File: config.mk
export PLATFORM = asap7
export DESIGN_NAME = dac_output_formatter
export DESIGN_NICKNAME = d
export VERILOG_FILES = /design/src/rtl/dac_fmt_pkg.sv /design/src/rtl/dac_gain_ramp.sv /design/src/rtl/dac_output_formatter.sv
export SDC_FILE = /design/constraint.sdc
export NUM_CORES = 1
export LEC_CHECK = 0
export ABC_CLOCK_PERIOD_IN_PS = 750
export CAP_MARGIN = 5
export CORE_ASPECT_RATIO = 1.2
export CORE_MARGIN = 1.5
export CORE_UTILIZATION = 35
export CORNER = BC
export DETAILED_ROUTE_END_ITERATION = 16
export DONT_BUFFER_PORTS = 1
export PLACE_DENSITY = 0.52
export SLEW_MARGIN = 20
export SYNTH_ARGS = -nofsm -noshare
export SYNTH_HDL_FRONTEND = slang
export SYNTH_SLANG_ARGS = --single-unit
File: constraint.sdc
# times in ps, capacitances in fF
create_clock -name clk -period 750 [get_ports clk]
set_clock_uncertainty 15 [all_clocks]
set_input_delay 0 -clock clk [delete_from_list [all_inputs] [get_ports clk]]
set_output_delay 0 -clock clk [all_outputs]
set_load 1 [all_outputs]
File: src/rtl/dac_fmt_pkg.sv
// Shared types and constants for the DAC output formatter.
// Holds the ramp FSM states, output code format selectors and a midscale helper.
package dac_fmt_pkg;

    typedef enum logic [1:0] {
        MUTED     = 2'd0,
        RAMP_UP   = 2'd1,
        ACTIVE    = 2'd2,
        RAMP_DOWN = 2'd3
    } ramp_state_t;

    localparam logic FMT_OFFSET_BIN = 1'b0;
    localparam logic FMT_TWOS       = 1'b1;

    // Offset-binary code for a zero sample of the given width.
    function automatic logic [31:0] midscale_code(input int width);
        return 32'd1 << (width - 1);
    endfunction

endpackage

File: src/rtl/dac_gain_ramp.sv
// Shared mute/unmute gain ramp: steps the gain by one every clock toward the
// level requested by mute, and reverses mid-ramp without jumping.
//
//   state     | meaning
//   ----------+-------------------------------------------
//   MUTED     | gain held at 0
//   RAMP_UP   | gain increments each clock toward G_MAX
//   ACTIVE    | gain held at G_MAX (unity)
//   RAMP_DOWN | gain decrements each clock toward 0
module dac_gain_ramp
    import dac_fmt_pkg::*;
#(
    parameter int RAMP_LOG2 = 4
) (
    input  logic               clk,
    input  logic               rst,
    input  logic               mute,
    output logic [RAMP_LOG2:0] gain,
    output logic               muted,
    output logic               ramp_busy
);

    localparam logic [RAMP_LOG2:0] G_MAX = {1'b1, {RAMP_LOG2{1'b0}}};

    ramp_state_t        state_q, state_d;
    logic [RAMP_LOG2:0] gain_q, gain_d;
    logic [RAMP_LOG2:0] gain_up, gain_dn;

    assign gain_up = gain_q + 1'b1;
    assign gain_dn = gain_q - 1'b1;

    always_ff @(posedge clk) begin
        if (rst) begin
            state_q <= MUTED;
            gain_q  <= '0;
        end else begin
            state_q <= state_d;
            gain_q  <= gain_d;
        end
    end

    // The step always lands first; reaching an endpoint beats a reversal request.
    always_comb begin
        state_d = state_q;
        gain_d  = gain_q;
        case (state_q)
            MUTED: begin
                gain_d = '0;
                if (!mute) state_d = RAMP_UP;
            end
            RAMP_UP: begin
                gain_d = gain_up;
                if (gain_up == G_MAX) state_d = ACTIVE;
                else if (mute)        state_d = RAMP_DOWN;
            end
            ACTIVE: begin
                gain_d = G_MAX;
                if (mute) state_d = RAMP_DOWN;
            end
            RAMP_DOWN: begin
                gain_d = gain_dn;
                if (gain_dn == '0) state_d = MUTED;
                else if (!mute)    state_d = RAMP_UP;
            end
            default: begin
                state_d = MUTED;
                gain_d  = '0;
            end
        endcase
    end

    assign gain      = gain_q;
    assign muted     = (state_q == MUTED);
    assign ramp_busy = (state_q == RAMP_UP) || (state_q == RAMP_DOWN);

endmodule

File: src/rtl/dac_output_formatter.sv
// Multi-channel DAC output stage: quantise+saturate, shared gain ramp, code format.
// Define DAC_FMT_ROUND_EN to round half-up before the quantising shift (default: floor).
module dac_output_formatter
    import dac_fmt_pkg::*;
#(
    parameter int IN_W      = 16,
    parameter int DAC_W     = 14,
    parameter int NCH       = 2,
    parameter int RAMP_LOG2 = 4
) (
    input  logic                 clk,
    input  logic                 rst,
    input  logic                 in_valid,
    input  logic [NCH*IN_W-1:0]  in_data,
    input  logic                 fmt_sel,
    input  logic                 mute,
    output logic                 out_valid,
    output logic [NCH*DAC_W-1:0] out_data,
    output logic [NCH-1:0]       sat_flag,
    output logic                 ramp_busy,
    output logic                 muted
);

    localparam int SHIFT = IN_W - DAC_W;
    localparam int PW    = DAC_W + RAMP_LOG2 + 2;
    localparam logic [DAC_W-1:0]     MID   = DAC_W'(midscale_code(DAC_W));
    localparam logic signed [IN_W:0] Q_MAX = (IN_W+1)'((1 << (DAC_W-1)) - 1);
    localparam logic signed [IN_W:0] Q_MIN = ~Q_MAX;
`ifdef DAC_FMT_ROUND_EN
    localparam logic signed [IN_W:0] RND   = (IN_W+1)'(1 << (SHIFT-1));
`endif

    logic [RAMP_LOG2:0] gain;
    logic               v1, v2;

    dac_gain_ramp #(.RAMP_LOG2(RAMP_LOG2)) u_ramp (
        .clk       (clk),
        .rst       (rst),
        .mute      (mute),
        .gain      (gain),
        .muted     (muted),
        .ramp_busy (ramp_busy)
    );

    always_ff @(posedge clk) begin
        if (rst) begin
            v1        <= 1'b0;
            v2        <= 1'b0;
            out_valid <= 1'b0;
        end else begin
            v1        <= in_valid;
            v2        <= v1;
            out_valid <= v2;
        end
    end

    for (genvar k = 0; k < NCH; k++) begin : g_ch
        logic signed [IN_W:0]    ext, shifted;
        logic signed [DAC_W-1:0] q_c, y_c, s1_q, s2_y;
        logic                    sat_c, s1_sat, s2_sat, sat_q;
        logic [DAC_W-1:0]        code_q;

        // One spare bit keeps the rounding add from wrapping at +full-scale.
        assign ext = {in_data[k*IN_W+IN_W-1], in_data[k*IN_W +: IN_W]};
`ifdef DAC_FMT_ROUND_EN
        assign shifted = (ext + RND) >>> SHIFT;
`else
        assign shifted = ext >>> SHIFT;
`endif

        always_comb begin
            q_c   = shifted[DAC_W-1:0];
            sat_c = 1'b0;
            if (shifted > Q_MAX) begin
                q_c   = Q_MAX[DAC_W-1:0];
                sat_c = 1'b1;
            end else if (shifted < Q_MIN) begin
                q_c   = Q_MIN[DAC_W-1:0];
                sat_c = 1'b1;
            end
        end

        // Floor of x*g/G_MAX; cannot overflow DAC_W because g never exceeds G_MAX.
        assign y_c = DAC_W'((PW'(s1_q) * PW'($signed({1'b0, gain}))) >>> RAMP_LOG2);

        always_ff @(posedge clk) begin
            if (rst) begin
                s1_q   <= '0;
                s1_sat <= 1'b0;
                s2_y   <= '0;
                s2_sat <= 1'b0;
                code_q <= MID;
                sat_q  <= 1'b0;
            end else begin
                if (in_valid) begin
                    s1_q   <= q_c;
                    s1_sat <= sat_c;
                end
                if (v1) begin
                    s2_y   <= y_c;
                    s2_sat <= s1_sat;
                end
                if (v2) begin
                    code_q <= (fmt_sel == FMT_TWOS) ? s2_y
                                                    : {~s2_y[DAC_W-1], s2_y[DAC_W-2:0]};
                    sat_q  <= s2_sat;
                end
            end
        end

        assign out_data[k*DAC_W +: DAC_W] = code_q;
        assign sat_flag[k]                = sat_q;
    end

endmodule
**Word-level counts from Yosys, hierarchy flattened**

Cells that the tools add are included.

- Bits in registers: 100
- Bits in latches: 0
- RAM bits: 0
- Bits in read-only memories: 0
- Memories: 0

- Add/sub/neg operators: 2
- $mul: 2
- Div/mod/pow operators: 0
- Order comparisons: 4
- Equal/unequal tests: 4
- Shift operators: 0
- Mux-type cells: 16
- Bitwise operators: 2
- Reduce and logical (&&, ||, !) cells: 3

Operators with widths:

| kind | count |
|---|---|
| two-way mux 14 bit | 6 |
| multiplier 14 x 6 -> 18 bit | 2 |
| greater-than comparator 14 bit (second input constant) | 2 |
| less-than comparator 14 bit (second input constant) | 2 |
| case mux 5 bit (4 select lines) | 1 |
| two-way mux 2 bit | 4 |
| case mux 2 bit (4 select lines) | 1 |
| adder 5 x 1 -> 5 bit (second input constant) | 1 |
| == test 5 bit (second input constant) | 1 |
| logical NOT 5 bit | 1 |
| subtractor 5 x 1 -> 5 bit (second input constant) | 1 |
| == test 2 bit (second input constant) | 2 |
| two-way mux 1 bit | 4 |
| == test 2 x 1 -> 1 bit (second input constant) | 1 |
| logical NOT 2 bit | 1 |
| NOT 1 bit | 2 |
| logical OR 1 bit | 1 |

**Logic depth before layout (Yosys ltp)**

Gate-level depths: netlist of run 1.

- Depth in word-level cells: 4
- Mapped depth: 20
- Depth with buffers taken out: 18

**By module**

A second synthesis of run 1 with hierarchy kept.

- Cell total of the unflattened synthesis: 1105
- Area total of the unflattened synthesis: 126.729 um^2

By module, submodules not included:

| module | instances | cells each | area an instance (um^2) | seq. area each (um^2) |
|---|---|---|---|---|
| dac_output_formatter | 1 | 1050 | 119.920 | 25.369 |
| dac_gain_ramp | 1 | 55 | 6.809 | 2.041 |

**Worst setup path before layout of run 1**

No wires, ideal clock.

- Kind: register -> register
- Start: register u_ramp.gain_q[0] (netlist: u_ramp.gain[0])
- End: register g_ch[0].s2_y[13]
- Data arrival time: 533.1 ps
- Slack: 192.9 ps
- Stages on the path, launching flop included: 20
- Buffers on the path: 4
- Clock period less this slack: 557.1 ps
- Cell sequence: DFFHQNx1 -> BUFx6f -> BUFx2 -> BUFx2 -> BUFx2 -> NOR2x1 -> FAx1 -> OR4x1 -> INVx1 -> AO21x1 -> FAx1 -> AND2x2 -> OA21x2 -> OA21x2 -> OR5x1 -> AND3x2 -> MAJx2 -> MAJx2 -> AND3x1 -> OR3x1

- Longest elaborated chain between the ends: 1

Ends and longest elaborated chain:

| what | RTL line | source |
|---|---|---|
| from (decl) | dac_gain_ramp.sv:26 | `logic [RAMP_LOG2:0] gain_q, gain_d;` |
| from (signal assigned) | dac_gain_ramp.sv:38 | `gain_q <= gain_d;` |
| multiplier 14 x 6 -> 18 bit | dac_output_formatter.sv:84 | `assign y_c = DAC_W'((PW'(s1_q) * PW'($signed({1'b0, gain}))) >>> RAMP_LOG2);` |
| to (signal assigned) | dac_output_formatter.sv:100 | `s2_y <= y_c;` |
| to (decl) | dac_output_formatter.sv:59 | `logic signed [DAC_W-1:0] q_c, y_c, s1_q, s2_y;` |

Every way passes these cells.
A chain may end at the register's enable or synchronous reset.

**Final worst setup path of run 1**

- Start: register u_ramp.gain_q[0] (netlist: u_ramp.gain[0])
- End: register g_ch[1].s2_y[12]

- Longest elaborated chain between the ends: 1

Ends and longest elaborated chain:

| what | RTL line |
|---|---|
| multiplier 14 x 6 -> 18 bit | dac_output_formatter.sv:84 |
| to (signal assigned) | dac_output_formatter.sv:100 |
| to (decl) | dac_output_formatter.sv:59 |

Every way passes these cells.

==> results of run 1 <==
## power breakdown
part	internal (mW)	switching (mW)
Clock	0.0394	0.0800
Sequential	0.200	0.0214
Combinational	0.0666	0.0531
## tightest hold or removal path, stage by stage
cell and delay (ps):
BUFx2 11, BUFx2 13, BUFx2 13, AND2x2 13, BUFx2 12, BUFx2 12, BUFx2 12
## layer usage
metal	track usage, %	part of all wire [%]	up-vias
M1	-	-	3487
M2	16.0	47	4889
M3	11.8	46	236
M4	0.992	4.9	22
M5	1.75	1.9	0
M6	0	0	0
M7	0	0	-
## metrics by stage
stage	hold WS, ps	cells
finish	5.78	1357
global route	2.44	1357
CTS	1.99	1357
detailed placement	-17.3	1147
global placement	-17.5	1147
floorplan	-12.0	1071
## layout make-up
class / instances / share of cell area [%]
timing repair buffer: 203 / 10.6
tie: 2 / 0.0619
inverter: 162 / 5.01
clock inverter: 6 / 0.753
clock buffer: 10 / 0.733
multi-input combinational: 728 / 60.3
sequential: 94 / 19.4
tap: 152 / 3.14
## cell usage in the layout (no fill, tap or decap), types with 3 or more instances in the layout
| cell type | synthesis | layout |
|---|---|---|
| BUFx2 | 76 | 194 |
| INVx1 | 162 | 162 |
| NOR2x1 | 118 | 118 |
| NAND2x1 | 95 | 95 |
| DFFHQNx1 | 94 | 94 |
| OA211x2 | 82 | 82 |
| FAx1 | 66 | 66 |
| XNOR2x2 | 58 | 58 |
| OR2x2 | 53 | 53 |
| OR3x1 | 34 | 34 |
| XOR2x2 | 32 | 32 |
| MAJx2 | 31 | 31 |
| AO21x1 | 30 | 30 |
| AND2x2 | 26 | 26 |
| OA21x2 | 20 | 20 |
| AND3x1 | 15 | 15 |
| OR4x1 | 14 | 14 |
| BUFx4 | 0 | 9 |
| BUFx3 | 5 | 8 |
| AOI21x1 | 7 | 7 |
| XNOR2x1 | 6 | 6 |
| AO32x1 | 5 | 5 |
| OA22x2 | 4 | 4 |
| OAI21x1 | 4 | 4 |
| OR5x1 | 4 | 4 |
| XOR2x1 | 3 | 3 |
| AO221x1 | 3 | 3 |
## registers in the layout, summed over array words and instances, names as in the netlist
signal / count
v1: 1
g_ch.s2_y: 28
u_ramp.state_q: 2
g_ch.code_q: 28
g_ch.s1_q: 28
u_ramp.gain: 5
out_valid: 1
v2: 1
## cell families (layout without fill, tap and decap cells)
kind of cell / after synthesis / in the layout / synth area share (%)
compound gates: 167 / 167 / 15.1
xor+xnor: 99 / 99 / 12.7
fa+ha+maj: 97 / 97 / 13.9
buf+inv: 247 / 381 / 10.8
flops: 94 / 94 / 21.7
other cells: 1 / 2 / 0.0346
simple gates: 365 / 365 / 25.8
## path summary, 6_finish.rpt
kind | start | end | slack (ps) | cells after the start
min reg2reg | g_ch[1].s2_y[11] | g_ch[1].s2_y[11] | 31 | 2
max reg2reg | u_ramp.gain[0] | g_ch[1].s2_y[12] | 185 | 17
min | in_valid | v1 | 6 | 7
max | u_ramp.gain[0] | g_ch[1].s2_y[12] | 185 | 17
==> results.md, run 1 <==
Pwr:
- In this run the power density over the cells is ~3300 nW/um2.
- The peak supply drop is 1.09 mV.
- Power comes to 0.461 mW.
- The total leakage power is 97.2 nW.

Placement:
- The count of port buffers added during placement is 0.
- The placed wire-length estimate after detailed placement is 1.77 mm.
- The final weighted congestion in routability-driven placement is 0.531.
- The placed instances occupy a cell area of 125 um2.
- The setup slack at placement is 183 ps.

STA:
- Setup repair after global routing left no endpoint under its margin.
- After layout, the worst path uses 75.3% of the clock period.
- After routing, the total negative slack on setup checks comes to 0 ps.
- Across all setup checks in the final design, the least slack found is 185 ps.
- The total setup violations reported at the end of the flow is 0.
- The clock period could shrink to 565 ps.
- The final-report hold violation count came to 0.
- The pin slew with the least headroom to its limit is 170 ps.
- The highest attainable clock frequency is around 1.8 GHz.
- Headroom to the max-slew limit came out at 47.0%.
- The number of max-slew violations in the final report is 0.

Global routing:
- Global routing finished with a remaining overflow of 0.
- Across every metal layer, demand over resource in global routing totals 6.25%.
- The pin count of the biggest net entering global routing is between 50 and 60.
- The first global-routing pass estimated 3.95 mm of wire.
- The number of global-route vias before repair was 8127.

Critical path:
- Data on the critical path arrives at its endpoint at 596 ps.
- In this design, the stage delay of the slowest critical-path cell is 89 ps.
- STA classifies the critical path endpoint as a flip-flop.
- The number of buffers and inverters on the critical path is 2.
- Of all nets on the critical path, the largest fanout is 17.
- Traced cell by cell, the critical path runs through NOR2x1 > FAx1 > XNOR2x2 > FAx1 > INVx1 > FAx1 > MAJx2 > OA221x2 > OR2x2 > MAJx2 > AO21x1 > AO32x1 > OA222x2 > OR3x1 > AO21x1 > AOI21x1 > BUFx2.
- The worst setup path is launched from a flip-flop.
- The cell with the biggest individual delay on the critical path is DFFHQNx1.
- Grouping stages by cell kind, the critical path spends the most delay in adder cells.
- The critical path is of the reg -> reg type.
- The cell occurring most often along the worst timing path is FAx1.
- The required time of the critical path is 780 ps.

Clock tree:
- Post-CTS timing repair inserted 0 buffers for setup.
- After clock tree synthesis, the clock-pin slew on the worst setup and hold paths is around 23 ps.
- The number of sinks on the clock net is between 90 and 100.
- The CTS tree is done.
- The later pin in the worst-skew pair is clocked with a latency of approximately 54 ps.
- No sink is reached through more buffers than the 2 on the longest clock path.
- TritonCTS created 9 clock buffers.
- The count of cells resized by post-cts repair is 0.
- In this run the number of H-tree levels came out at 3.
- The count of hold buffers inserted by post-cts repair is 194.
- In this run the clock root is driven by a BUFx4.

Route:
- The number of nets with antenna violations after routing is 0.
- Wire segments on M3 add up to 1.12 mm in the final route.
- Using the TritonRoute via totals, the vias-per-cell ratio works out to 6.36.
- The post-route M2 wirelength is 1.13 mm.
- The sum of M4 wire segment lengths after detailed routing is around 120 um.
- For this run, the detailed router's first-pass iteration total came to 4.
- The count of vias placed by the detailed router is 8634.
- The total detailed-routing wirelength is 2.42 mm.
- The DRC marker count from the first detailed-route iteration is between 100 and 150.
- The final routed wire length divided by cell count is 1.78 um.
- For this run, design rule violations remaining after detail routing come to 0.

Final layout:
- The combined area of the multi-input logic cells is 85.2 um2.
- The core occupancy in the finished layout is between 30% and 40%.
- The synthesis-to-layout area growth is 11.9%.
- The design area is approximately 140 um2.
- Registers take 27.4 um2.
- The number of antenna cells inserted is 0.
- The fill cell total of the finished layout is 1877.
- The number of nets in the layout is 1303.
- The proportion of layout cells with a drive suffix above 1 is between 40% and 50%.

Synthesis:
- A synthesized cell averages 0.118 um2.
- The unique cell type count in the Yosys netlist is 45.
- The share of the synthesized area in the top cell type is 21.7%.
- Of all flip-flops after synthesis, the portion carrying an async set or reset was 0%.
- By area the synthesized netlist is led by DFFHQNx1 (22%), FAx1 (11%), NOR2x1 (8.2%), OA211x2 (7.6%), XNOR2x2 (7.4%).
- The number of warnings reported in the yosys synthesis log is 1.
- The library cell with the largest summed area after synthesis is DFFHQNx1.
- The sequential area share after synthesis is 21.7%.
- The total standard cell area after synthesis is roughly 130 um2.
- The cell count after synthesis came out at between 1k and 1.5k.
- Ranked by instance count, the synthesized netlist is headed by INVx1 (162), NOR2x1 (118), NAND2x1 (95).
- The main flop type after synthesis is DFFHQNx1.
- By instance count, the leading cell after synthesis is INVx1.
- The number of synthesized register bits is 94.

Floorplanning:
- From left edge to right edge, the die measures 20.3 um.
- The height of the die is ~24 um.
- The placeable core region is 355 um2.
- For this configuration, the core starts out at a cell density of between 30% and 40%.
- In this run the core area contains 76 standard-cell rows.
- In this run the count of I/O pins placed on the die edge is 70.
- The die covers slightly below 500 um2.

Status:
- The flow ran to the end, and the final reports show no timing, DRC or antenna violations.

Run:
- Across the run, the number of max-cap violations was 0.

Worst hold path:
- The worst hold path belongs to the class in -> reg.
Note: power is estimated with default switching activity, not from simulation.
==> inputs of run 2 (changes only) <==
--- a/config.mk
+++ b/config.mk
@@ -5,7 +5,7 @@
 export SDC_FILE = /design/constraint.sdc
 export NUM_CORES = 1
 export LEC_CHECK = 0
-export ABC_CLOCK_PERIOD_IN_PS = 750
+export ABC_CLOCK_PERIOD_IN_PS = 485
 export CAP_MARGIN = 5
 export CORE_ASPECT_RATIO = 1.2
 export CORE_MARGIN = 1.5
@@ -13,7 +13,7 @@
 export CORNER = BC
 export DETAILED_ROUTE_END_ITERATION = 16
 export DONT_BUFFER_PORTS = 1
-export PLACE_DENSITY = 0.52
+export PLACE_DENSITY = 0.54
 export SLEW_MARGIN = 20
 export SYNTH_ARGS = -nofsm -noshare
 export SYNTH_HDL_FRONTEND = slang
==> constraint.sdc (replaced) <==
# times in ps, capacitances in fF
create_clock -name clk -period 485 [get_ports clk]
set_clock_uncertainty 15 [all_clocks]
set_input_delay 0 -clock clk [delete_from_list [all_inputs] [get_ports clk]]
set_output_delay 0 -clock clk [all_outputs]
set_load 1 [all_outputs]
==> results.md, run 2 (synthesis gave the netlist of run 1 again) <==
Clock tree:
- The CTS tree is done (unchanged).
- The clock root buffer was BUFx4 (unchanged).
- The clock insertion delay at the later pin of the skew report is 53 ps (was 54 ps).
- The worst-case clock buffer depth is 2 (unchanged).
- The H-tree level count is 3 (unchanged).
- The clock-pin slew reported for the worst setup and hold paths after clock tree synthesis is 24 ps (was 23 ps).
- The number of clock buffers inserted by TritonCTS is 9 (unchanged).
- The number of sinks on the clock net came to 94 (unchanged).

Floorplanning:
- The count of standard-cell rows came to 76 (unchanged).
- The placeable core region was 355 um2 (unchanged).
- The area of the die is 484 um2 (unchanged).
- The effective utilization at floorplan is 35.6% (unchanged).
- The height of the die is 23.8 um (unchanged).
- The die width came to 20.3 um (unchanged).
- The top-level port count is 70 (unchanged).

Global routing:
- The number of global-route vias before repair is 8396 (was 8127).
- The pin count of the biggest net entering global routing is 54 (was 58).
- The first-pass GRT wire length came to 4.08 mm (was 3.95 mm).
- The total congestion overflow after global routing is 0 (unchanged).
- The global router's overall resource usage came to 6.42% (was 6.25%).

Route:
- The number of detailed-route iterations in the first pass is 4 (unchanged).
- The count of vias placed by the detailed router was 8887 (was 8634).
- The final routed wire length divided by cell count came to 1.73 um (was 1.78 um).
- The post-detailed-route via-to-cell ratio is 6.23 (was 6.36).
- The DRC marker count from the first detailed-route iteration came to 190 (was 111).
- The final routed DRC violation total is 0 (unchanged).
- The number of nets with antenna violations after routing is 0 (unchanged).
- The total detailed-routing wirelength is 2.46 mm (was 2.42 mm).

STA:
- The highest attainable clock frequency is 2.09 GHz (was 1.77 GHz).
- The total setup violations reported at the end of the flow came to 0 (unchanged).
- The pin slew with the least headroom to its limit is 229 ps (was 170 ps).
- The number of max-slew violations in the final report is 0 (unchanged).
- The final-report hold violation count is 0 (unchanged).
- Unrepaired setup endpoints after global routing: true (was false).
- The share of the clock period used by the worst path is 98.6% (was 75.3%).
- The time the final worst path needs with I/O delays and setup is 478 ps (was 565 ps).
- The max-slew headroom at the worst pin is 28.4% (was 47.0%).

Final layout:
- Biggest registers after layout: g_ch.code_q: 28 flops, g_ch.s1_q: 28 flops, g_ch.s2_y: 28 flops (unchanged).
- The number of antenna cells inserted is 0 (unchanged).
- The most common cell after layout, fill and taps aside is BUFx2 (unchanged).
- The number of nets in the layout is 1373 (was 1303).
- The fill cell total of the finished layout came to 1909 (was 1877).
- The combined area of the multi-input logic cells was 85.3 um2 (was 85.2 um2).
- The design area is 148 um2 (was 141 um2).
- The final instance count without filler cells is 1427 (was 1357).
- The area occupied by registers is 27.4 um2 (about the same).
- The proportion of layout cells with a drive suffix above 1 is 47.9% (was 44.6%).
- Leading cell types in the layout, fill and taps excluded: BUFx2 (195), INVx1 (162), NOR2x1 (116) (was BUFx2 (194), INVx1 (162), NOR2x1 (118)).
- The synthesis-to-layout area growth came to 17.5% (was 11.9%).

Placement:
- The placed wire-length estimate after detailed placement is 1.90 mm (was 1.77 mm).
- The count of placed standard cells including taps is 1209 (was 1147).
- The final weighted congestion in routability-driven placement is 0.549 (was 0.531).
- The cell area after placement is 131 um2 (was 125 um2).
- The count of port buffers added during placement was 0 (unchanged).

Critical path:
- The kind of capture point of the worst setup path is a flip-flop (unchanged).
- The largest fanout on the critical path is 3 (was 17).
- The category of the worst setup path launch point is a flip-flop (unchanged).
- The required time of the critical path was 514 ps (was 780 ps).
- The worst setup path category is reg -> reg (unchanged).
- The data arrival time of the critical path is 507 ps (was 596 ps).

Run:
- The max-cap violation count is 0 (unchanged).

Worst hold path:
- The type of the most critical hold path is in -> reg (unchanged).

Status:
- Result of the run: finished clean (unchanged).

Pwr:
- The peak supply drop was 1.51 mV (was 1.09 mV).
- The total leakage power is 108 nW (was 97.2 nW).
- The total power per unit cell area is 5280 nW/um2 (was 3260 nW/um2).
-- run 2: report_power, final --
group | leakage, nW | internal, mW | switching, mW
sequential | 15.3 | 0.310 | 0.0246
combinational | 90.8 | 0.117 | 0.0940
clock | 2.13 | 0.121 | 0.117
-- run 2: critical path, cell delays in order (launching register included) --
cell      delay (ps)
DFFHQNx1          48
BUFx3             21
NOR2x1            12
FAx1              50
XOR2x2            31
FAx1              45
NOR2x1            16
FAx1              22
MAJx2             27
OA221x2           24
OR2x2             19
MAJx2             21
OR3x1             20
AO32x1            26
OA222x2           27
OR3x1             20
AO21x1            16
AOI21x1            9
-- run 2: metal layers --
metal	GRT usage (%)	vias up	wire (um)	part of all wire, %
M7	0	-	0	0
M1	-	3627	-	-
M3	12.1	301	1150	47
M4	1.35	29	149	6.0
M6	0	0	0	0
M2	16.4	4930	1130	46
M5	1.42	0	39	1.6
-- run 2: final cells by class --
type / instances / share of cell area [%]
Inverter: 162 / 4.78
Tie cell: 2 / 0.0590
Multi-Input combinational cell: 728 / 57.5
Sequential cell: 94 / 18.5
Timing Repair Buffer: 273 / 14.5
Tap cell: 152 / 2.99
Clock inverter: 3 / 0.216
Clock buffer: 13 / 1.42
-- run 2: worst paths after layout --
path                    startpoint                to  slack, ps  cells after the start
setup / recovery    u_ramp.gain[1]  g_ch[1].s2_y[12]          7                     17
hold / removal            in_valid                v1          5                      7
setup reg to reg    u_ramp.gain[1]  g_ch[1].s2_y[12]          7                     17
hold reg to reg   g_ch[1].s2_y[11]  g_ch[1].s2_y[11]         31                      2
-- run 2: what timing repair did --
| action | in CTS | in global routing |
|---|---|---|
| hold endpoints to repair | 46 | 0 |
| setup endpoints to repair | 1 | 5 |
| hold buffers | 194 | 0 |
| setup buffers | 2 | 6 |
| gates cloned | 0 | 0 |
| resized for setup | 0 | 1 |
| pin swaps | 1 | 4 |
-- run 2: per-stage QoR --
step / hold slack (ps) / util [%] / power [mW] / setup WS [ps] / setup TNS, ps
after CTS: 0.493 / 41.7 / 0.789 / 1.80 / 0
after global routing: 0.647 / 41.8 / 0.812 / -9.62 / -9.62
after detailed placement: -17.0 / 37.0 / 0.517 / -3.98 / -3.98
final: 4.79 / 41.8 / 0.784 / 6.70 / 0
after global placement: -17.1 / 37.0 / 0.516 / -2.06 / -2.06
after floorplan: -12.0 / - / 0.500 / -34.4 / -93.7
==> inputs of run 3 (changes only) <==
--- a/config.mk
+++ b/config.mk
@@ -11,6 +11,7 @@
 export CORE_MARGIN = 1.5
 export CORE_UTILIZATION = 35
 export CORNER = BC
+export CTS_BUF_LIST = BUFx4_ASAP7_75t_R BUFx8_ASAP7_75t_R
 export DETAILED_ROUTE_END_ITERATION = 16
 export DONT_BUFFER_PORTS = 1
 export PLACE_DENSITY = 0.54
==> results.md, run 3 (synthesis gave the netlist of run 1 again) <==
Run:
- The max-cap violation count is 0 (unchanged).

STA:
- The total setup violations reported at the end of the flow is 0 (unchanged).
- The number of max-slew violations in the final report is 0 (unchanged).
- The time the final worst path needs with I/O delays and setup is 479 ps (was 478 ps).
- The worst hold-check slack came to 4.71 ps (was 4.79 ps).
- Unrepaired setup endpoints after global routing: true (unchanged).
- The setup total negative slack is 0 ps (unchanged).
- The final-report hold violation count is 0 (unchanged).
- The max-slew headroom at the worst pin is 28.6% (was 28.4%).
- The pin slew with the least headroom to its limit is 228 ps (was 229 ps).
- The share of the clock period used by the worst path is 98.8% (was 98.6%).
- The highest attainable clock frequency came to 2.09 GHz (about the same).

Route:
- The final routed wire length divided by cell count is 1.73 um (about the same).
- The total detailed-routing wirelength is 2.46 mm (about the same).
- The post-detailed-route via-to-cell ratio is 6.21 (was 6.23).
- The final routed DRC violation total was 0 (unchanged).
- The detailed-routed wire length on M3 came to 1.14 mm (was 1.15 mm).
- The number of nets with antenna violations after routing is 0 (unchanged).
- The DRC marker count from the first detailed-route iteration came to 184 (was 190).
- The post-route M2 wirelength is 1.14 mm (was 1.13 mm).
- The number of detailed-route iterations in the first pass is 2 (was 4).
- The count of vias placed by the detailed router is 8856 (was 8887).
- The sum of M4 wire segment lengths after detailed routing is 145 um (was 149 um).

Floorplanning:
- The height of the die came to 23.8 um (unchanged).
- The die width is 20.3 um (unchanged).
- The area of the die is 484 um2 (unchanged).
- The count of standard-cell rows is 76 (unchanged).
- The effective utilization at floorplan came to 35.6% (unchanged).
- The placeable core region is 355 um2 (unchanged).
- The top-level port count is 70 (unchanged).

Clock tree:
- The H-tree level count is 3 (unchanged).
- The number of clock buffers inserted by TritonCTS was 9 (unchanged).
- The clock-pin slew reported for the worst setup and hold paths after clock tree synthesis was 24 ps (about the same).
- The CTS tree is done (unchanged).
- The worst-case clock buffer depth is 2 (unchanged).
- The number of sinks on the clock net is 94 (unchanged).
- The clock root buffer was BUFx4 (unchanged).
- The clock insertion delay at the later pin of the skew report is 53 ps (about the same).

Critical path:
- The worst setup path category was reg -> reg (unchanged).
- The kind of capture point of the worst setup path is a flip-flop (unchanged).
- The data arrival time of the critical path is 508 ps (was 507 ps).
- The largest fanout on the critical path was 3 (unchanged).
- The category of the worst setup path launch point is a flip-flop (unchanged).
- The required time of the critical path is 514 ps (about the same).

Final layout:
- The fill cell total of the finished layout is 1911 (was 1909).
- The core occupancy in the finished layout is 41.6% (was 41.8%).
- The number of nets in the layout is 1373 (unchanged).
- The most common cell after layout, fill and taps aside was BUFx2 (unchanged).
- The design area is 148 um2 (about the same).
- The proportion of layout cells with a drive suffix above 1 came to 47.9% (unchanged).
- Leading cell types in the layout, fill and taps excluded: BUFx2 (194), INVx1 (162), NOR2x1 (116) (was BUFx2 (195), INVx1 (162), NOR2x1 (116)).
- The number of antenna cells inserted came to 0 (unchanged).
- Biggest registers after layout: g_ch.code_q: 28 flops, g_ch.s1_q: 28 flops, g_ch.s2_y: 28 flops (unchanged).
- The synthesis-to-layout area growth is 16.8% (was 17.5%).

Pwr:
- The total power per unit cell area came to 4890 nW/um2 (was 5280 nW/um2).
- The peak supply drop is 1.49 mV (was 1.51 mV).
- The register share of total power was 46.4% (was 42.7%).
- The net load switching power is 0.236 mW (about the same).
- The switching share of power is 32.7% (was 30.1%).
- The total leakage power is 107 nW (was 108 nW).
- The internal power summed over all cells came to 0.485 mW (was 0.548 mW).
- The combinational share of power came to 29.2% (was 26.9%).
- The total power is 0.721 mW (was 0.784 mW).
- The portion of total power attributed to the clock network is 24.4% (was 30.4%).

Global routing:
- The global-route track usage on M4 is 1.35% (unchanged).
- The number of global-route vias before repair was 8391 (was 8396).
- The pin count of the biggest net entering global routing is 54 (unchanged).
- The global router's overall resource usage is 6.42% (about the same).
- The total congestion overflow after global routing is 0 (unchanged).
- The busiest layer in global routing is M2 (unchanged).
- The global-route track usage on M2 was 16.4% (about the same).
- The first-pass GRT wire length was 4.08 mm (unchanged).
- The routing usage on M3 was 12.1% (unchanged).

Placement:
- The count of port buffers added during placement is 0 (unchanged).
- The final weighted congestion in routability-driven placement is 0.549 (unchanged).
- The cell area after placement was 131 um2 (unchanged).
- The placed wire-length estimate after detailed placement was 1.90 mm (unchanged).

Status:
- Result of the run: finished clean (unchanged).

Worst hold path:
- The type of the most critical hold path is in -> reg (unchanged).
## run 3: changes by cell type in the layout (fill, tap and decap cells not counted), sizes merged
| cell | before | now |
|---|---|---|
| BUF | 286 | 283 |
| INV | 165 | 168 |
## run 3: repair_timing
| action | in CTS | in global routing |
|---|---|---|
| gates resized for setup | 0 | 1 |
| setup endpoints to repair | 1 | 5 |
| hold buffers | 194 | 0 |
| setup buffers | 2 | 6 |
| pin swaps | 1 | 4 |
| endpoints found under the hold margin | 46 | 0 |
## run 3: power groups by stage
stage / logic (mW) / clock network [mW] / registers [mW]
CTS: 0.211 / 0.181 / 0.335
global route: 0.222 / 0.190 / 0.337
global placement: 0.170 / 0 / 0.346
floorplan: 0.171 / 0 / 0.329
detailed placement: 0.170 / 0 / 0.346
finish: 0.211 / 0.176 / 0.335
## run 3: critical path: stages, from the launching register on
cell      delay, ps
DFFHQNx1         48
BUFx3            21
NOR2x1           12
FAx1             51
XOR2x2           31
FAx1             45
NOR2x1           16
FAx1             22
MAJx2            27
OA221x2          24
OR2x2            19
MAJx2            21
OR3x1            20
AO32x1           26
OA222x2          27
OR3x1            20
AO21x1           16
AOI21x1           9
## run 3: cell type report
type | count | area [um2] | area share (%)
inverter | 162 | 7.09 | 4.80
clock buffer | 10 | 1.02 | 0.692
timing repair buffer | 273 | 21.6 | 14.6
multi-input combinational | 728 | 85.3 | 57.8
tie | 2 | 0.0875 | 0.0593
clock inverter | 6 | 0.554 | 0.376
tap | 152 | 4.43 | 3.00
sequential | 94 | 27.4 | 18.6
## run 3: worst paths after layout
check / cells past startpoint / slack, ps / from / end
setup / recovery: 17 / 6 / u_ramp.gain[1] / g_ch[1].s2_y[12]
hold / removal: 7 / 5 / in_valid / v1
setup reg to reg: 17 / 6 / u_ramp.gain[1] / g_ch[1].s2_y[12]
hold reg to reg: 2 / 31 / g_ch[1].s2_y[11] / g_ch[1].s2_y[11]
## run 3: layer usage
layer,up-vias,share of wire (%)
M7,-,0
M6,0,0
M5,0,1.6
M4,25,5.9
M3,274,46
M2,4930,46
M1,3627,-
## run 3: per-stage QoR
stage | cells | setup WS (ps)
final | 1427 | 5.66
after global routing | 1427 | -9.62
after CTS | 1421 | 1.81
after detailed placement | 1209 | -3.98
after global placement | 1209 | -2.06
after floorplan | 1071 | -34.4
